This design was run with modified .lib files in place of the original ASAP7 PDK's. Gate delays, capacitances and power were changed (see the excerpt below), so these are not the results of the original ASAP7. The PDK's .lef, .gds and wire RC files are unchanged.

$ cat src/rtl/rnd_mod_gen.sv
// Random-modulus generator: Galois LFSR scaled into [0, N-1] by
// multiplication, delivered through a 2-stage valid/ready pipeline.
module rnd_mod_gen #(
   parameter int            P    = 16,
   parameter int            R    = 2,
   parameter logic [P-1:0]  TAPS = 16'hB400,
   parameter logic [P-1:0]  SEED = 16'hACE1,
   parameter int            CW   = 16
) (
   input  logic          Clk,
   input  logic          Rst,
   input  logic          SeedLoad,
   input  logic [P-1:0]  Seed,
   input  logic [R:0]    Range,
   output logic          Out_Valid,
   input  logic          Out_Ready,
   output logic [R-1:0]  Mod,
   output logic [CW-1:0] Count
);

   localparam int PW = P + R + 1;
   localparam logic [R:0] MAXN = {1'b1, {R{1'b0}}};
   localparam logic [R:0] ONE  = {{R{1'b0}}, 1'b1};

   logic [P-1:0]  lfsr;
   logic [P-1:0]  lfsr_next;
   logic [P-1:0]  seed_eff;
   logic [R:0]    neff;
   logic [PW-1:0] prod_next;
   logic [PW-1:0] prod;
   logic          v1;
   logic          adv1;
   logic          adv2;

   assign adv2 = !Out_Valid || Out_Ready;
   assign adv1 = !v1 || adv2;

   // Zero would lock the LFSR, so fall back to the reset seed.
   assign seed_eff = (Seed == '0) ? SEED : Seed;

   always_comb begin
      lfsr_next = lfsr >> 1;
      if (lfsr[0]) lfsr_next = (lfsr >> 1) ^ TAPS;
   end

   always_comb begin
      neff = Range;
      if (Range == '0) neff = ONE;
      else if (Range > MAXN) neff = MAXN;
   end

   assign prod_next = PW'(lfsr) * PW'(neff);

   always_ff @(posedge Clk or posedge Rst) begin
      if (Rst) begin
         lfsr      <= SEED;
         v1        <= 1'b0;
         prod      <= '0;
         Out_Valid <= 1'b0;
         Mod       <= '0;
         Count     <= '0;
      end else begin
         if (Out_Valid && Out_Ready) Count <= Count + 1'b1;
         if (SeedLoad) begin
            lfsr      <= seed_eff;
            v1        <= 1'b0;
            Out_Valid <= 1'b0;
         end else begin
            if (adv2) begin
               Out_Valid <= v1;
               if (v1) Mod <= R'(prod >> P);
            end
            // Source never stalls: stage 1 refills whenever it may.
            if (adv1) begin
               v1   <= 1'b1;
               prod <= prod_next;
               lfsr <= lfsr_next;
            end
         end
      end
   end

endmodule
$ cat config.mk
export PLATFORM = asap7
export DESIGN_NAME = rnd_mod_gen
export DESIGN_NICKNAME = d
export VERILOG_FILES = /design/src/rtl/rnd_mod_gen.sv
export SDC_FILE = /design/constraint.sdc
export NUM_CORES = 1
export LEC_CHECK = 0
export ABC_AREA = 1
export BC_NLDM_LIB_FILES = /design/modified/asap7sc7p5t_AO_RVT_FF_nldm_211120.lib /design/modified/asap7sc7p5t_INVBUF_RVT_FF_nldm_220122.lib /design/modified/asap7sc7p5t_OA_RVT_FF_nldm_211120.lib /design/modified/asap7sc7p5t_SIMPLE_RVT_FF_nldm_211120.lib /design/modified/asap7sc7p5t_SEQ_RVT_FF_nldm_220123.lib
export BUFFER_PORTS_ARGS = -buffer_cell BUFx2_ASAP7_75t_R
export CORE_MARGIN = 1.5
export CORE_UTILIZATION = 47
export CORNER = BC
export CTS_CLUSTER_DIAMETER = 8
export CTS_CLUSTER_SIZE = 10
export DETAILED_ROUTE_END_ITERATION = 10
export MAX_ROUTING_LAYER = M5
export PLACE_DENSITY = 0.73
export SETUP_SLACK_MARGIN = 15.0
export SLEW_MARGIN = 10
export SYNTH_ARGS = -nofsm -noshare
export SYNTH_HDL_FRONTEND = slang
export SYNTH_SLANG_ARGS = --single-unit
$ cat constraint.sdc
# times in ps, capacitances in fF
create_clock -name Clk -period 844 [get_ports Clk]
set_clock_uncertainty 15 [all_clocks]
set_input_delay 84.4 -clock Clk [delete_from_list [all_inputs] [get_ports Clk]]
set_output_delay 84.4 -clock Clk [all_outputs]
set_load 5 [all_outputs]
$ cat asap7_excerpts/config.mk
# Excerpt of asap7/config.mk
# The design's config.mk overrides what is set with ?=.
export DONT_USE_CELLS          = *x1p*_ASAP7* *xp*_ASAP7*
export DONT_USE_CELLS          += SDF* ICG*
export PLACE_DENSITY ?= 0.60
export MIN_ROUTING_LAYER       ?= M2
export MIN_CLK_ROUTING_LAYER   ?= M4
export MAX_ROUTING_LAYER       ?= M7
$ cat asap7_excerpts/tech.lef
# Excerpt of asap7/lef/asap7_tech_1x_201209.lef
LAYER M1
  TYPE ROUTING ;
  DIRECTION VERTICAL ;
  PITCH 0.036 ;
  WIDTH 0.018 ;
END M1
LAYER M2
  TYPE ROUTING ;
  DIRECTION HORIZONTAL ;
  WIDTH 0.018 ;
  PITCH 0.045 0.036 ;
END M2
LAYER M3
  TYPE ROUTING ;
  DIRECTION VERTICAL ;
  PITCH 0.036 ;
  WIDTH 0.018 ;
END M3
LAYER M4
  TYPE ROUTING ;
  DIRECTION HORIZONTAL ;
  PITCH 0.048 ;
  WIDTH 0.024 ;
END M4
LAYER M5
  TYPE ROUTING ;
  DIRECTION VERTICAL ;
  PITCH 0.048 ;
  WIDTH 0.024 ;
END M5
LAYER M6
  TYPE ROUTING ;
  DIRECTION HORIZONTAL ;
  PITCH 0.064 ;
  WIDTH 0.032 ;
END M6
LAYER M7
  TYPE ROUTING ;
  DIRECTION VERTICAL ;
  PITCH 0.064 ;
  WIDTH 0.032 ;
  TYPE ROUTING ;
  DIRECTION VERTICAL ;
END M7
# Excerpt of asap7/lef/asap7sc7p5t_28_R_1x_220121a.lef
SITE asap7sc7p5t
  CLASS CORE ;
  SIZE 0.054 BY 0.270 ;
END asap7sc7p5t
$ cat asap7_excerpts/setRC.tcl
# Excerpt of asap7/setRC.tcl
# kohm/um and fF/um, for estimates until the routed wires are extracted.
set_layer_rc -layer M2 -resistance 4.62311E-02 -capacitance 1.84542E-01
set_layer_rc -layer M3 -resistance 3.63251E-02 -capacitance 1.53955E-01
set_layer_rc -layer M4 -resistance 2.03083E-02 -capacitance 1.89434E-01
set_layer_rc -layer M5 -resistance 1.93005E-02 -capacitance 1.71593E-01
set_layer_rc -layer M6 -resistance 1.18619E-02 -capacitance 1.76146E-01
set_layer_rc -layer M7 -resistance 1.25311E-02 -capacitance 1.47030E-01
set_wire_rc -signal -resistance 3.23151E-02 -capacitance 1.73323E-01
set_wire_rc -clock -resistance 5.13971E-02 -capacitance 1.44549E-01
$ cat asap7_excerpts/modified/cells.lib
/* Modified .lib (not the original ASAP7 values) */
/* Excerpt of the modified library that the flow read. It holds, for a selection of cell families,
   the type with the most instances after synthesis. It also covers part of the worst setup path
   after layout. Some of that path's arcs have their delay table, with only the index points near
   the path's slews and loads. Where several tables fit an arc's edges, the slowest sets its delay;
   tables that set no delay on this path are left out. Further tables are examples, with their first
   few index points only. All files have the units and conditions of the first. Other cells,
   attributes and tables are omitted. */
/* /design/modified/asap7sc7p5t_AO_RVT_FF_nldm_211120.lib (modified) */
library (asap7sc7p5t_AO_RVT_FF_nldm_211120) {
  delay_model : table_lookup;
  capacitive_load_unit (1,ff);
  leakage_power_unit : "1pW";
  time_unit : "1ps";
  voltage_unit : "1V";
  input_threshold_pct_fall : 50;
  input_threshold_pct_rise : 50;
  nom_voltage : 0.77;
  output_threshold_pct_fall : 50;
  output_threshold_pct_rise : 50;
  slew_lower_threshold_pct_fall : 10;
  slew_lower_threshold_pct_rise : 10;
  slew_upper_threshold_pct_fall : 90;
  slew_upper_threshold_pct_rise : 90;
  lu_table_template (delay_template_7x7_x1) {
    variable_1 : input_net_transition;
    variable_2 : total_output_net_capacitance;
  }
  cell (AOI21x1_ASAP7_75t_R) {
    area : 0.11664;
    leakage_power () {
      value : 151.89;
    }
    pin (Y) {
      direction : output;
      function : "(!A1 * !B) + (!A2 * !B)";
      timing () {
        related_pin : "A1";
        timing_sense : negative_unate;
        timing_type : combinational;
        cell_rise (delay_template_7x7_x1) {
          index_1 ("5, 10, 20");
          index_2 ("0.36, 0.72");
          values ( \
            "7.46017, 8.75546", \
            "8.63544, 10.0754", \
            "10.2434, 11.9014" \
          );
        }
      }
    }
    pin (A1) {
      direction : input;
      capacitance : 1.1778;
      rise_capacitance : 1.16212;
      fall_capacitance : 1.1778;
    }
    pin (A2) {
      direction : input;
      capacitance : 1.03528;
      rise_capacitance : 1.0344;
      fall_capacitance : 1.03528;
    }
    pin (B) {
      direction : input;
      capacitance : 1.17954;
      rise_capacitance : 1.17954;
      fall_capacitance : 1.17717;
    }
  }
}
/* /design/modified/asap7sc7p5t_INVBUF_RVT_FF_nldm_220122.lib (modified) */
library (asap7sc7p5t_INVBUF_RVT_FF_nldm_211120) {
  lu_table_template (delay_template_7x7_x1) {
    variable_1 : input_net_transition;
    variable_2 : total_output_net_capacitance;
  }
  cell (BUFx2_ASAP7_75t_R) {
    area : 0.0729;
    leakage_power () {
      value : 166.129;
    }
    pin (Y) {
      direction : output;
      function : "A";
      timing () {
        related_pin : "A";
        timing_sense : positive_unate;
        timing_type : combinational;
        cell_fall (delay_template_7x7_x1) {
          index_1 ("5, 10, 20");
          index_2 ("2.88, 5.76");
          values ( \
            "22.1598, 27.5778", \
            "24.488, 29.8644", \
            "28.9387, 34.319" \
          );
        }
      }
    }
    pin (A) {
      direction : input;
      capacitance : 0.565501;
      rise_capacitance : 0.565501;
      fall_capacitance : 0.565172;
    }
  }
  cell (INVx1_ASAP7_75t_R) {
    area : 0.04374;
    leakage_power () {
      value : 63.9278;
    }
    pin (Y) {
      direction : output;
      function : "!A";
      timing () {
        related_pin : "A";
        timing_sense : negative_unate;
        timing_type : combinational;
        cell_rise (delay_template_7x7_x1) {
          index_1 ("10, 20, 40");
          index_2 ("11.52, 23.04");
          values ( \
            "62.7797, 116.379", \
            "68.9068, 122.381", \
            "81.6676, 135.355" \
          );
        }
      }
    }
    pin (A) {
      direction : input;
      capacitance : 0.560647;
      rise_capacitance : 0.560616;
      fall_capacitance : 0.560647;
    }
  }
}
/* /design/modified/asap7sc7p5t_OA_RVT_FF_nldm_211120.lib (modified) */
library (asap7sc7p5t_OA_RVT_FF_nldm_211120) {
  lu_table_template (delay_template_7x7_x1) {
    variable_1 : input_net_transition;
    variable_2 : total_output_net_capacitance;
  }
  cell (OA211x2_ASAP7_75t_R) {
    area : 0.11664;
    pin (Y) {
      direction : output;
      function : "(A1 * B * C) + (A2 * B * C)";
      timing () {
        related_pin : "C";
        timing_sense : positive_unate;
        timing_type : combinational;
        when : "(A1 * A2 * B)";
        cell_fall (delay_template_7x7_x1) {
          index_1 ("80, 160");
          index_2 ("1.44, 2.88, 5.76");
          values ( \
            "60.8149, 64.5179, 70.224", \
            "81.6473, 85.7211, 91.9469" \
          );
        }
      }
    }
    pin (A1) {
      direction : input;
      capacitance : 0.449168;
      rise_capacitance : 0.44541;
      fall_capacitance : 0.449168;
    }
    pin (A2) {
      direction : input;
      capacitance : 0.473448;
      rise_capacitance : 0.473156;
      fall_capacitance : 0.473448;
    }
    pin (B) {
      direction : input;
      capacitance : 0.362724;
      rise_capacitance : 0.362724;
      fall_capacitance : 0.357142;
    }
    pin (C) {
      direction : input;
      capacitance : 0.371227;
      rise_capacitance : 0.371227;
      fall_capacitance : 0.364488;
    }
  }
  cell (OAI21x1_ASAP7_75t_R) {
    area : 0.11664;
    leakage_power () {
      value : 169.413;
    }
    pin (Y) {
      direction : output;
      function : "(!A1 * !A2) + (!B)";
    }
    pin (A1) {
      direction : input;
      capacitance : 1.02854;
      rise_capacitance : 1.02854;
      fall_capacitance : 1.01668;
    }
    pin (A2) {
      direction : input;
      capacitance : 0.895504;
      rise_capacitance : 0.894416;
      fall_capacitance : 0.895504;
    }
    pin (B) {
      direction : input;
      capacitance : 1.14448;
      rise_capacitance : 1.14396;
      fall_capacitance : 1.14448;
    }
  }
}
/* /design/modified/asap7sc7p5t_SIMPLE_RVT_FF_nldm_211120.lib (modified) */
library (asap7sc7p5t_SIMPLE_RVT_FF_nldm_250407) {
  lu_table_template (delay_template_7x7) {
    variable_1 : input_net_transition;
    variable_2 : total_output_net_capacitance;
  }
  power_lut_template (power_template_7x7) {
    variable_1 : input_transition_time;
    variable_2 : total_output_net_capacitance;
  }
  cell (AND2x2_ASAP7_75t_R) {
    area : 0.08748;
    cell_leakage_power : 131.601;
    leakage_power () {
      value : 131.601;
    }
    pin (Y) {
      direction : output;
      function : "(A * B)";
    }
    pin (A) {
      direction : input;
      capacitance : 0.384558;
      rise_capacitance : 0.384558;
      fall_capacitance : 0.37688;
    }
    pin (B) {
      direction : input;
      capacitance : 0.392367;
      rise_capacitance : 0.391775;
      fall_capacitance : 0.392367;
    }
  }
  cell (AND3x1_ASAP7_75t_R) {
    area : 0.08748;
    pin (Y) {
      direction : output;
      function : "(A * B * C)";
      timing () {
        related_pin : "C";
        timing_sense : positive_unate;
        timing_type : combinational;
        cell_rise (delay_template_7x7) {
          index_1 ("160, 320");
          index_2 ("5.76, 11.52, 23.04");
          values ( \
            "66.829, 90.8362, 137.878", \
            "75.4782, 100.035, 147.442" \
          );
        }
      }
    }
    pin (A) {
      direction : input;
      capacitance : 0.444259;
      rise_capacitance : 0.443647;
      fall_capacitance : 0.444259;
    }
    pin (B) {
      direction : input;
      capacitance : 0.416464;
      rise_capacitance : 0.416464;
      fall_capacitance : 0.408868;
    }
    pin (C) {
      direction : input;
      capacitance : 0.438884;
      rise_capacitance : 0.438884;
      fall_capacitance : 0.430765;
    }
  }
  cell (FAx1_ASAP7_75t_R) {
    area : 0.20412;
    cell_leakage_power : 349.032;
    leakage_power () {
      value : 349.032;
    }
    pin (CON) {
      direction : output;
      function : "(!A * !B) + (!A * !CI) + (!B * !CI)";
      timing () {
        related_pin : "A";
        timing_sense : negative_unate;
        timing_type : combinational;
        cell_rise (delay_template_7x7) {
          index_1 ("5, 10");
          index_2 ("0.72, 1.44");
          values ( \
            "15.0293, 19.0738", \
            "16.4784, 20.5365" \
          );
        }
      }
    }
    pin (SN) {
      direction : output;
      function : "(A * B * !CI) + (A * !B * CI) + (!A * B * CI) + (!A * !B * !CI)";
    }
    pin (A) {
      direction : input;
      capacitance : 1.32813;
      rise_capacitance : 1.32813;
      fall_capacitance : 1.32691;
    }
    pin (B) {
      direction : input;
      capacitance : 1.45729;
      rise_capacitance : 1.45516;
      fall_capacitance : 1.45729;
    }
    pin (CI) {
      direction : input;
      capacitance : 1.07334;
      rise_capacitance : 1.07188;
      fall_capacitance : 1.07334;
    }
  }
  cell (NAND2x1_ASAP7_75t_R) {
    area : 0.08748;
    cell_leakage_power : 125.599;
    leakage_power () {
      value : 125.599;
    }
    pin (Y) {
      direction : output;
      function : "(!A) + (!B)";
      timing () {
        related_pin : "A";
        timing_sense : negative_unate;
        timing_type : combinational;
        cell_rise (delay_template_7x7) {
          index_1 ("5, 10");
          index_2 ("0.72, 1.44");
          values ( \
            "9.38348, 11.8062", \
            "11.3667, 13.8039" \
          );
        }
      }
      internal_power () {
        related_pin : "B";
        rise_power (power_template_7x7) {
          index_1 ("5, 10");
          index_2 ("0.72, 1.44");
          values ( \
            "0.378128, 0.413417", \
            "0.344875, 0.375492" \
          );
        }
      }
    }
    pin (A) {
      direction : input;
      capacitance : 1.07898;
      rise_capacitance : 1.07898;
      fall_capacitance : 1.04531;
    }
    pin (B) {
      direction : input;
      capacitance : 1.08055;
      rise_capacitance : 1.07894;
      fall_capacitance : 1.08055;
    }
  }
  cell (NOR2x1_ASAP7_75t_R) {
    area : 0.08748;
    cell_leakage_power : 116.976;
    leakage_power () {
      value : 116.976;
    }
    pin (Y) {
      direction : output;
      function : "(!A * !B)";
      timing () {
        related_pin : "B";
        timing_sense : negative_unate;
        timing_type : combinational;
        cell_fall (delay_template_7x7) {
          index_1 ("80, 160");
          index_2 ("5.76, 11.52");
          values ( \
            "43.8742, 64.2603", \
            "57.1473, 84.1606" \
          );
        }
      }
      internal_power () {
        related_pin : "B";
        rise_power (power_template_7x7) {
          index_1 ("5, 10");
          index_2 ("0.72, 1.44");
          values ( \
            "0.501188, 0.512771", \
            "0.488311, 0.497916" \
          );
        }
      }
    }
    pin (A) {
      direction : input;
      capacitance : 0.827974;
      rise_capacitance : 0.80009;
      fall_capacitance : 0.827974;
    }
    pin (B) {
      direction : input;
      capacitance : 0.839184;
      rise_capacitance : 0.839184;
      fall_capacitance : 0.837695;
    }
  }
  cell (OR4x1_ASAP7_75t_R) {
    area : 0.10206;
    cell_leakage_power : 97.6548;
    leakage_power () {
      value : 97.6548;
    }
    pin (Y) {
      direction : output;
      function : "(A) + (B) + (C) + (D)";
      timing () {
        related_pin : "A";
        timing_sense : positive_unate;
        timing_type : combinational;
        cell_rise (delay_template_7x7) {
          index_1 ("5, 10, 20");
          index_2 ("0.72, 1.44, 2.88");
          values ( \
            "14.3988, 17.3718, 22.9474", \
            "16.4562, 19.4327, 25.0246", \
            "19.2921, 22.328, 27.9675" \
          );
        }
      }
    }
    pin (A) {
      direction : input;
      capacitance : 0.617514;
      rise_capacitance : 0.617514;
      fall_capacitance : 0.616057;
    }
    pin (B) {
      direction : input;
      capacitance : 0.576826;
      rise_capacitance : 0.566015;
      fall_capacitance : 0.576826;
    }
    pin (C) {
      direction : input;
      capacitance : 0.575594;
      rise_capacitance : 0.563686;
      fall_capacitance : 0.575594;
    }
    pin (D) {
      direction : input;
      capacitance : 0.592616;
      rise_capacitance : 0.57967;
      fall_capacitance : 0.592616;
    }
  }
  cell (TIEHIx1_ASAP7_75t_R) {
    area : 0.04374;
    cell_leakage_power : 2.20536;
    leakage_power () {
      value : 2.20536;
    }
    pin (H) {
      direction : output;
      function : "1";
    }
  }
  cell (XOR2x2_ASAP7_75t_R) {
    area : 0.16038;
    cell_leakage_power : 263.392;
    leakage_power () {
      value : 263.392;
    }
    pin (Y) {
      direction : output;
      function : "(A * !B) + (!A * B)";
      timing () {
        related_pin : "A";
        timing_sense : non_unate;
        timing_type : combinational;
        cell_rise (delay_template_7x7) {
          index_1 ("5, 10");
          index_2 ("1.44, 2.88, 5.76");
          values ( \
            "38.4923, 42.8002, 50.1337", \
            "40.9374, 45.2522, 52.5841" \
          );
        }
      }
    }
    pin (A) {
      direction : input;
      capacitance : 0.985868;
      rise_capacitance : 0.909532;
      fall_capacitance : 0.985868;
    }
    pin (B) {
      direction : input;
      capacitance : 1.07092;
      rise_capacitance : 1.07092;
      fall_capacitance : 1.06445;
    }
  }
}
/* /design/modified/asap7sc7p5t_SEQ_RVT_FF_nldm_220123.lib (modified) */
library (asap7sc7p5t_SEQ_RVT_FF_nldm_220123) {
  lu_table_template (delay_template_7x7) {
    variable_1 : input_net_transition;
    variable_2 : total_output_net_capacitance;
  }
  power_lut_template (passive_power_template_7x1) {
    variable_1 : input_transition_time;
  }
  cell (DFFASRHQNx1_ASAP7_75t_R) {
    area : 0.37908;
    leakage_power () {
      value : 425.196;
    }
    pin (QN) {
      direction : output;
      function : "IQN";
      timing () {
        related_pin : "CLK";
        timing_sense : non_unate;
        timing_type : rising_edge;
        cell_rise (delay_template_7x7) {
          index_1 ("5, 10, 20");
          index_2 ("0.72, 1.44");
          values ( \
            "60.9574, 66.7851", \
            "63.4574, 69.3016", \
            "67.9252, 73.7702" \
          );
        }
      }
    }
    pin (CLK) {
      direction : input;
      capacitance : 0.412585;
      rise_capacitance : 0.412585;
      fall_capacitance : 0.412426;
      internal_power () {
        when : "(!D * !RESETN * !SETN * !QN)";
        rise_power (passive_power_template_7x1) {
          index_1 ("5, 10, 20");
          values ( \
            "0.485025, 0.478007, 0.471209" \
          );
        }
      }
    }
    pin (D) {
      direction : input;
      capacitance : 0.511212;
      rise_capacitance : 0.511212;
      fall_capacitance : 0.508819;
    }
    pin (RESETN) {
      direction : input;
      capacitance : 0.658385;
      rise_capacitance : 0.658385;
      fall_capacitance : 0.656248;
    }
    pin (SETN) {
      direction : input;
      capacitance : 0.954857;
      rise_capacitance : 0.95293;
      fall_capacitance : 0.954857;
    }
    ff (IQN,IQNN) {
      clear : "!SETN";
      clocked_on : "CLK";
      next_state : "!D";
      preset : "!RESETN";
    }
  }
}
(results with the modified .lib)
# Word level (Yosys, flattened, before mapping)

Cells that the tools add are included.

Bits in registers: 54
Latch bits: 0
Bits in writable memories: 0
Memory bits (read-only): 0
Input port bits: 23
Output and inout port bits: 19
Word-level logic and storage cells: 32
Memories kept: 0

Add/subtract/negate cells: 1
Multiply operators: 1
Divide/modulo/power cells: 0
Order comparisons: 1
Equal/unequal tests: 0
Shift-type cells: 0
Multiplexer cells: 10
Bitwise logic cells: 2
Reductions and logical operators: 11

Operator list:

| cell                  | count |
|---|---|
| $mux 16               | 4 |
| $mul 16x3->18         | 1 |
| $add 16x1->16 const B | 1 |
| $logic_not 16->1      | 1 |
| $mux 3                | 2 |
| $mux 1                | 4 |
| $not 3->4             | 1 |
| $reduce_bool 2->1     | 2 |
| $gt 3x3->1 const B    | 1 |
| $logic_not 3->1       | 1 |
| $reduce_and 3->1      | 1 |
| $logic_not 1->1       | 2 |
| $logic_or 1x1->1      | 2 |
| $reduce_and 2->1      | 1 |
| $logic_and 1x1->1     | 1 |
| $not 1->1             | 1 |

# Logic depth before layout (Yosys ltp)

Depth in word-level cells: 5
Mapped depth: 15
Gate-level depth less buffers: 13

# Worst setup path after synthesis

OpenSTA, ideal clock, no wires.

Kind: in2reg
From: in Range[2]
To: reg prod[16]
Setup time: 25.3 ps
Data arrival time: 337.8 ps
Required time: 803.7 ps
Path slack: 465.9 ps
Cell stages on the path: 12
Cell sequence: BUFx12f > AOI21x1 > BUFx3 > NAND2x1 > NOR2x1 > FAx1 > AOI21x1 > NAND3x1 > NOR3x1 > NOR2x1 > OAI21x1 > OAI21x1

Longest elaborated chain between the ends: 4
Elaborated cells between the ends (all ways): 5
Those cells by class: 1 x mul; 1 x order compare; 2 x mux; 1 x reduce/logical

RTL lines:

| element              | RTL line | source |
|---|---|---|
| from (decl)          | 14       | `input logic [R:0] Range,` |
| $gt 3x3->1           | 49       | `else if (Range > MAXN) neff = MAXN;` |
| $mux 3               | 49       |  |
| $mux 3 (*)           | 48       | `if (Range == '0) neff = ONE;` |
| $mul 16x3->18 (*)    | 52       | `assign prod_next = PW'(lfsr) * PW'(neff);` |
| to (signal assigned) | 76       | `prod <= prod_next;` |
| to (decl)            | 30       | `logic [PW-1:0] prod;` |

Every way passes the cells marked *; elsewhere a longest branch is shown, timed or not.
A chain may end at the register's enable or synchronous reset.

# Final worst setup path

From: in SeedLoad
To: reg prod[17]

Longest elaborated chain between the ends: 2

RTL lines:

| element                           | RTL line | source |
|---|---|---|
| from (decl)                       | 12       | `input logic SeedLoad,` |
| $not 1->1 (no source line)        | --       |  |
| $reduce_and 2->1 (no source line) | --       |  |

No other way between the ends.

# The excerpt's cells in the synthesized netlist

Instances and area:

| cell             | count | area of all instances (µm²) |
|---|---|---|
| NOR2x1           | 88    | 7.698 |
| NAND2x1          | 64    | 5.599 |
| INVx1            | 63    | 2.756 |
| OAI21x1          | 43    | 5.016 |
| DFFASRHQNx1      | 38    | 14.405 |
| AOI21x1          | 24    | 2.799 |
| XOR2x2           | 14    | 2.245 |
| BUFx2            | 6     | 0.437 |
| AND2x2           | 5     | 0.437 |
| AND3x1           | 5     | 0.437 |
| OA211x2          | 2     | 0.233 |
| FAx1             | 1     | 0.204 |
| OR4x1            | 1     | 0.102 |
| TIEHIx1          | 1     | 0.044 |
| other types (21) | 81    | 10.804 |
| total            | 436   | 53.217 |

# Cell delays on the worst setup path of the routed design

Extracted parasitics: loads include the wires, and delays are computed at the effective capacitance, not at the whole load.

Kind: in2reg
Input arrival: 84.4 ps

Arcs:

| cell    | timing arc | edges        | wire delay to the input (ps) | slew at the input (ps) | fanout | load capacitance (fF) | cell delay (ps) | arrival at the output (ps) |
|---|---|---|---|---|---|---|---|---|
| BUFx2   | A to Y     | fall to fall | 0.1                          | 0.3                    | 7      | 5.53                  | 24.2            | 108.7 |
| INVx1   | A to Y     | fall to rise | 1.4                          | 25.7                   | 18     | 14.48                 | 85.8            | 195.8 |
| AND3x1  | C to Y     | rise to rise | 1.1                          | 164.2                  | 18     | 12.12                 | 92.6            | 289.5 |
| NOR2x1  | B to Y     | rise to fall | 1.0                          | 123.1                  | 16     | 10.27                 | 69.2            | 359.8 |
| OA211x2 | C to Y     | fall to fall | 1.2                          | 96.1                   | 1      | 0.60                  | 62.8            | 423.8 |
| OA21x2  | B to Y     | fall to fall | 0.0                          | 13.7                   | 1      | 1.37                  | 18.0            | 441.8 |
| AOI21x1 | A1 to Y    | fall to rise | 0.2                          | 9.9                    | 1      | 0.63                  | 9.7             | 451.7 |

Data arrival time: 451.7 ps
Required time: 864.8 ps
Path slack: 413.1 ps

(results with the modified .lib)
==> flow_summary.ini <==
[final_layout]
fin_area_um2 = 59.4
nets = 533
n_antenna_cell = 0
drive_gt1_share_pct = 18.4
syn_to_final_growth_pct = 11.6
multi_input_area_um2 = 34.2
fillers = 583
ff_latch_area_um2 = 14.4

[critical_path]
r2r_start = lfsr[11]$_DFFE_PP1P_
arrival_ps = 452
path_depth = 7
worstReg2RegEnd = prod[16]$_DFFE_PP0P_
required_ps = 865
cp_num_buf_inv = 2
cp_max_fo = 18
crit_type = input port to register
endpoint_kind = register
start_kind = input port
cp_cell_sequence = BUFx2 -> INVx1 -> AND3x1 -> NOR2x1 -> OA211x2 -> OA21x2 -> AOI21x1
cp_slowest_cell = AND3x1
path_delay_family = simple AND/OR/NAND/NOR gates
r2r_slack_ps = 435
rr_worst_depth = 12
slowest_delay_ps = 93

[route]
wirelength_um = 1010
wl_per_cell_um = 1.72
first_pass_iters = 4
initialDrtViolationCount = 65
dr_wl_m4_um = 85
remaining_drc_errors = 0
viasPerCell = 6.46
m2Wirelength_um = 394
num_vias = 3787
ant_nets = 0
wl_m3_um = 490

[timing]
setup_tns_ps = 0
timing.fmax_mhz = 2320
fin_crit_ps = 431
hold_viol_final = 0
finalCritPeriodShare_pct = 51.1
rsz0062_at_grt = false
setup_viol = 0
relSlewSlack_pct = 38.5
worstMarginPinSlew_ps = 197
drv_slew = 0

[worst_hold_path]
hp-class = input port to register
hp-start = Seed[0]
hold_depth = 3
whs_endpoint = lfsr[0]$_DFFE_PP1P_

[synth]
syn_area_um2 = 53.2
syn_avg_cell_area_um2 = 0.122
yosys_register_bits = 38
synth_warnings = 1
synth_top_flop_cell = DFFASRHQNx1
synth_cells = 436
synthDistinctLibCells = 35
synth-async-reset-ratio_pct = 100
ys_seq_area_share_pct = 27.1

[floorplan]
die_x_um = 13.6
coreArea_um2 = 109
die_h_um = 13.6
rows = 38
initial_core_util_pct = 49.0
fp.dieArea_um2 = 186
ioPinCount = 42

[placed_design]
gp_congestion = 0.605
place_hpwl_um = 852
numPortBuffers = 41
post_dp_cell_area_um2 = 58.6

[global_routing]
grt_pass1_wl_um = 1690
grt_max_degree = 39
overflow = 0
grt_pass1_vias = 3600
grt_usage_pct = 9.04

[clock_tree]
cts_tree = done
cts_setup_buffers = 0
cts_resized = 0
cts_buffers = 5
root_buffer = BUFx2
clk_latency_ps = 57
cts.sinks = 38
clkTransAtPathRegs_ps = 35
cts_hold_buf = 0
clk_path_buf_depth = 2
ctsHtreeMaxLevel = 2

[pwr]
p_total_mw = 0.303
leakage_nw = 59.1
power.density_nw_per_um2 = 5100
vdd_drop_max_uv = 2410

[job]
cap_violations = 0

[outcome]
run_status = complete, no violations
worst max path at each step:
stage / slack (ps) / start / end
after global placement: 363 / SeedLoad / prod[17]$_DFFE_PP0P_
after global routing: 405 / SeedLoad / prod[17]$_DFFE_PP0P_
after CTS: 419 / SeedLoad / prod[17]$_DFFE_PP0P_
final: 413 / SeedLoad / prod[17]$_DFFE_PP0P_
after floorplan: 466 / Range[2] / prod[16]$_DFFE_PP0P_
after detailed placement: 358 / SeedLoad / prod[17]$_DFFE_PP0P_
sequential cells by signal, summed over array words and instances, names as in the netlist:
| register | cells |
|---|---|
| Count | 16 |
| lfsr | 16 |
| prod | 2 |
| Mod | 2 |
| Out_Valid | 1 |
| v1 | 1 |
power by group:
group	internal [mW]	total, mW	switching, mW
clock network	0.0242	0.0454	0.0212
logic	0.0561	0.131	0.0753
registers	0.112	0.126	0.0146
per-layer routing:
layer	share of wire (%)	track usage, %	vias up
M7	0	-	-
M6	0	-	0
M5	3.4	1.80	0
M4	8.5	1.65	39
M3	49	13.7	178
M2	39	16.6	2067
M1	-	-	1503
cell usage after synthesis, drive strengths merged (5+ instances only):
cell        n  area, µm²
AO221       8       1.17
XOR2       14       2.25
NAND3       9       1.44
AND3        5      0.437
OA21        6      0.612
OAI21      43       5.02
INV        67       3.13
NOR2       96       8.86
AND2        5      0.437
AO22        6      0.787
NAND2      66       5.89
AO21       13       1.14
AOI21      24       2.80
NOR3        8       1.28
DFFASRHQN  38       14.4
BUF        12       1.43
through the flow:
| step | std cells | utilization (%) | worst slack, ps | hold WS (ps) |
|---|---|---|---|---|
| global route | 586 | 54.7 | 405 | 16.9 |
| detailed placement | 578 | 54.0 | 358 | 54.8 |
| floorplan | 473 | - | 466 | 52.9 |
| global placement | 578 | 54.0 | 363 | 56.2 |
| finish | 586 | 54.7 | 413 | 19.9 |
| CTS | 586 | 54.7 | 419 | 19.5 |
placed cells by master (no fill, tap or decap), types with 8 or more instances in the layout:
cell type	n
AO21x1	13
OAI21x1	43
XOR2x2	14
NOR3x1	8
INVx1	62
TIEHIx1	38
NOR2x1	88
BUFx2	46
AO221x1	8
NOR2x2	8
NAND3x1	9
DFFASRHQNx1	38
NAND2x1	64
AOI21x1	24
cell type report:
class	instances	area share (%)
Clock inverter	1	0.147
Sequential cell	38	24.3
Timing Repair Buffer	41	5.03
Clock buffer	7	1.15
Tie cell	38	2.80
Multi-Input combinational cell	318	57.6
Tap cell	76	3.73
Inverter	67	5.30
worst min-delay path: stages:
cell and delay [ps]:
BUFx2 16, NOR2x1 10, AOI21x1 9
kinds of logic after synthesis:
kind of cell | synth area share (%)
and+or+nand+nor | 35.5
DFF | 27.1
xor gates and xnor gates | 4.82
buffers and inverters | 8.58
AOI/OAI and AO/OA | 23.6
adders and majority gates | 0.384
other | 0.0822
No activity file was read; power rests on OpenSTA's default activity.
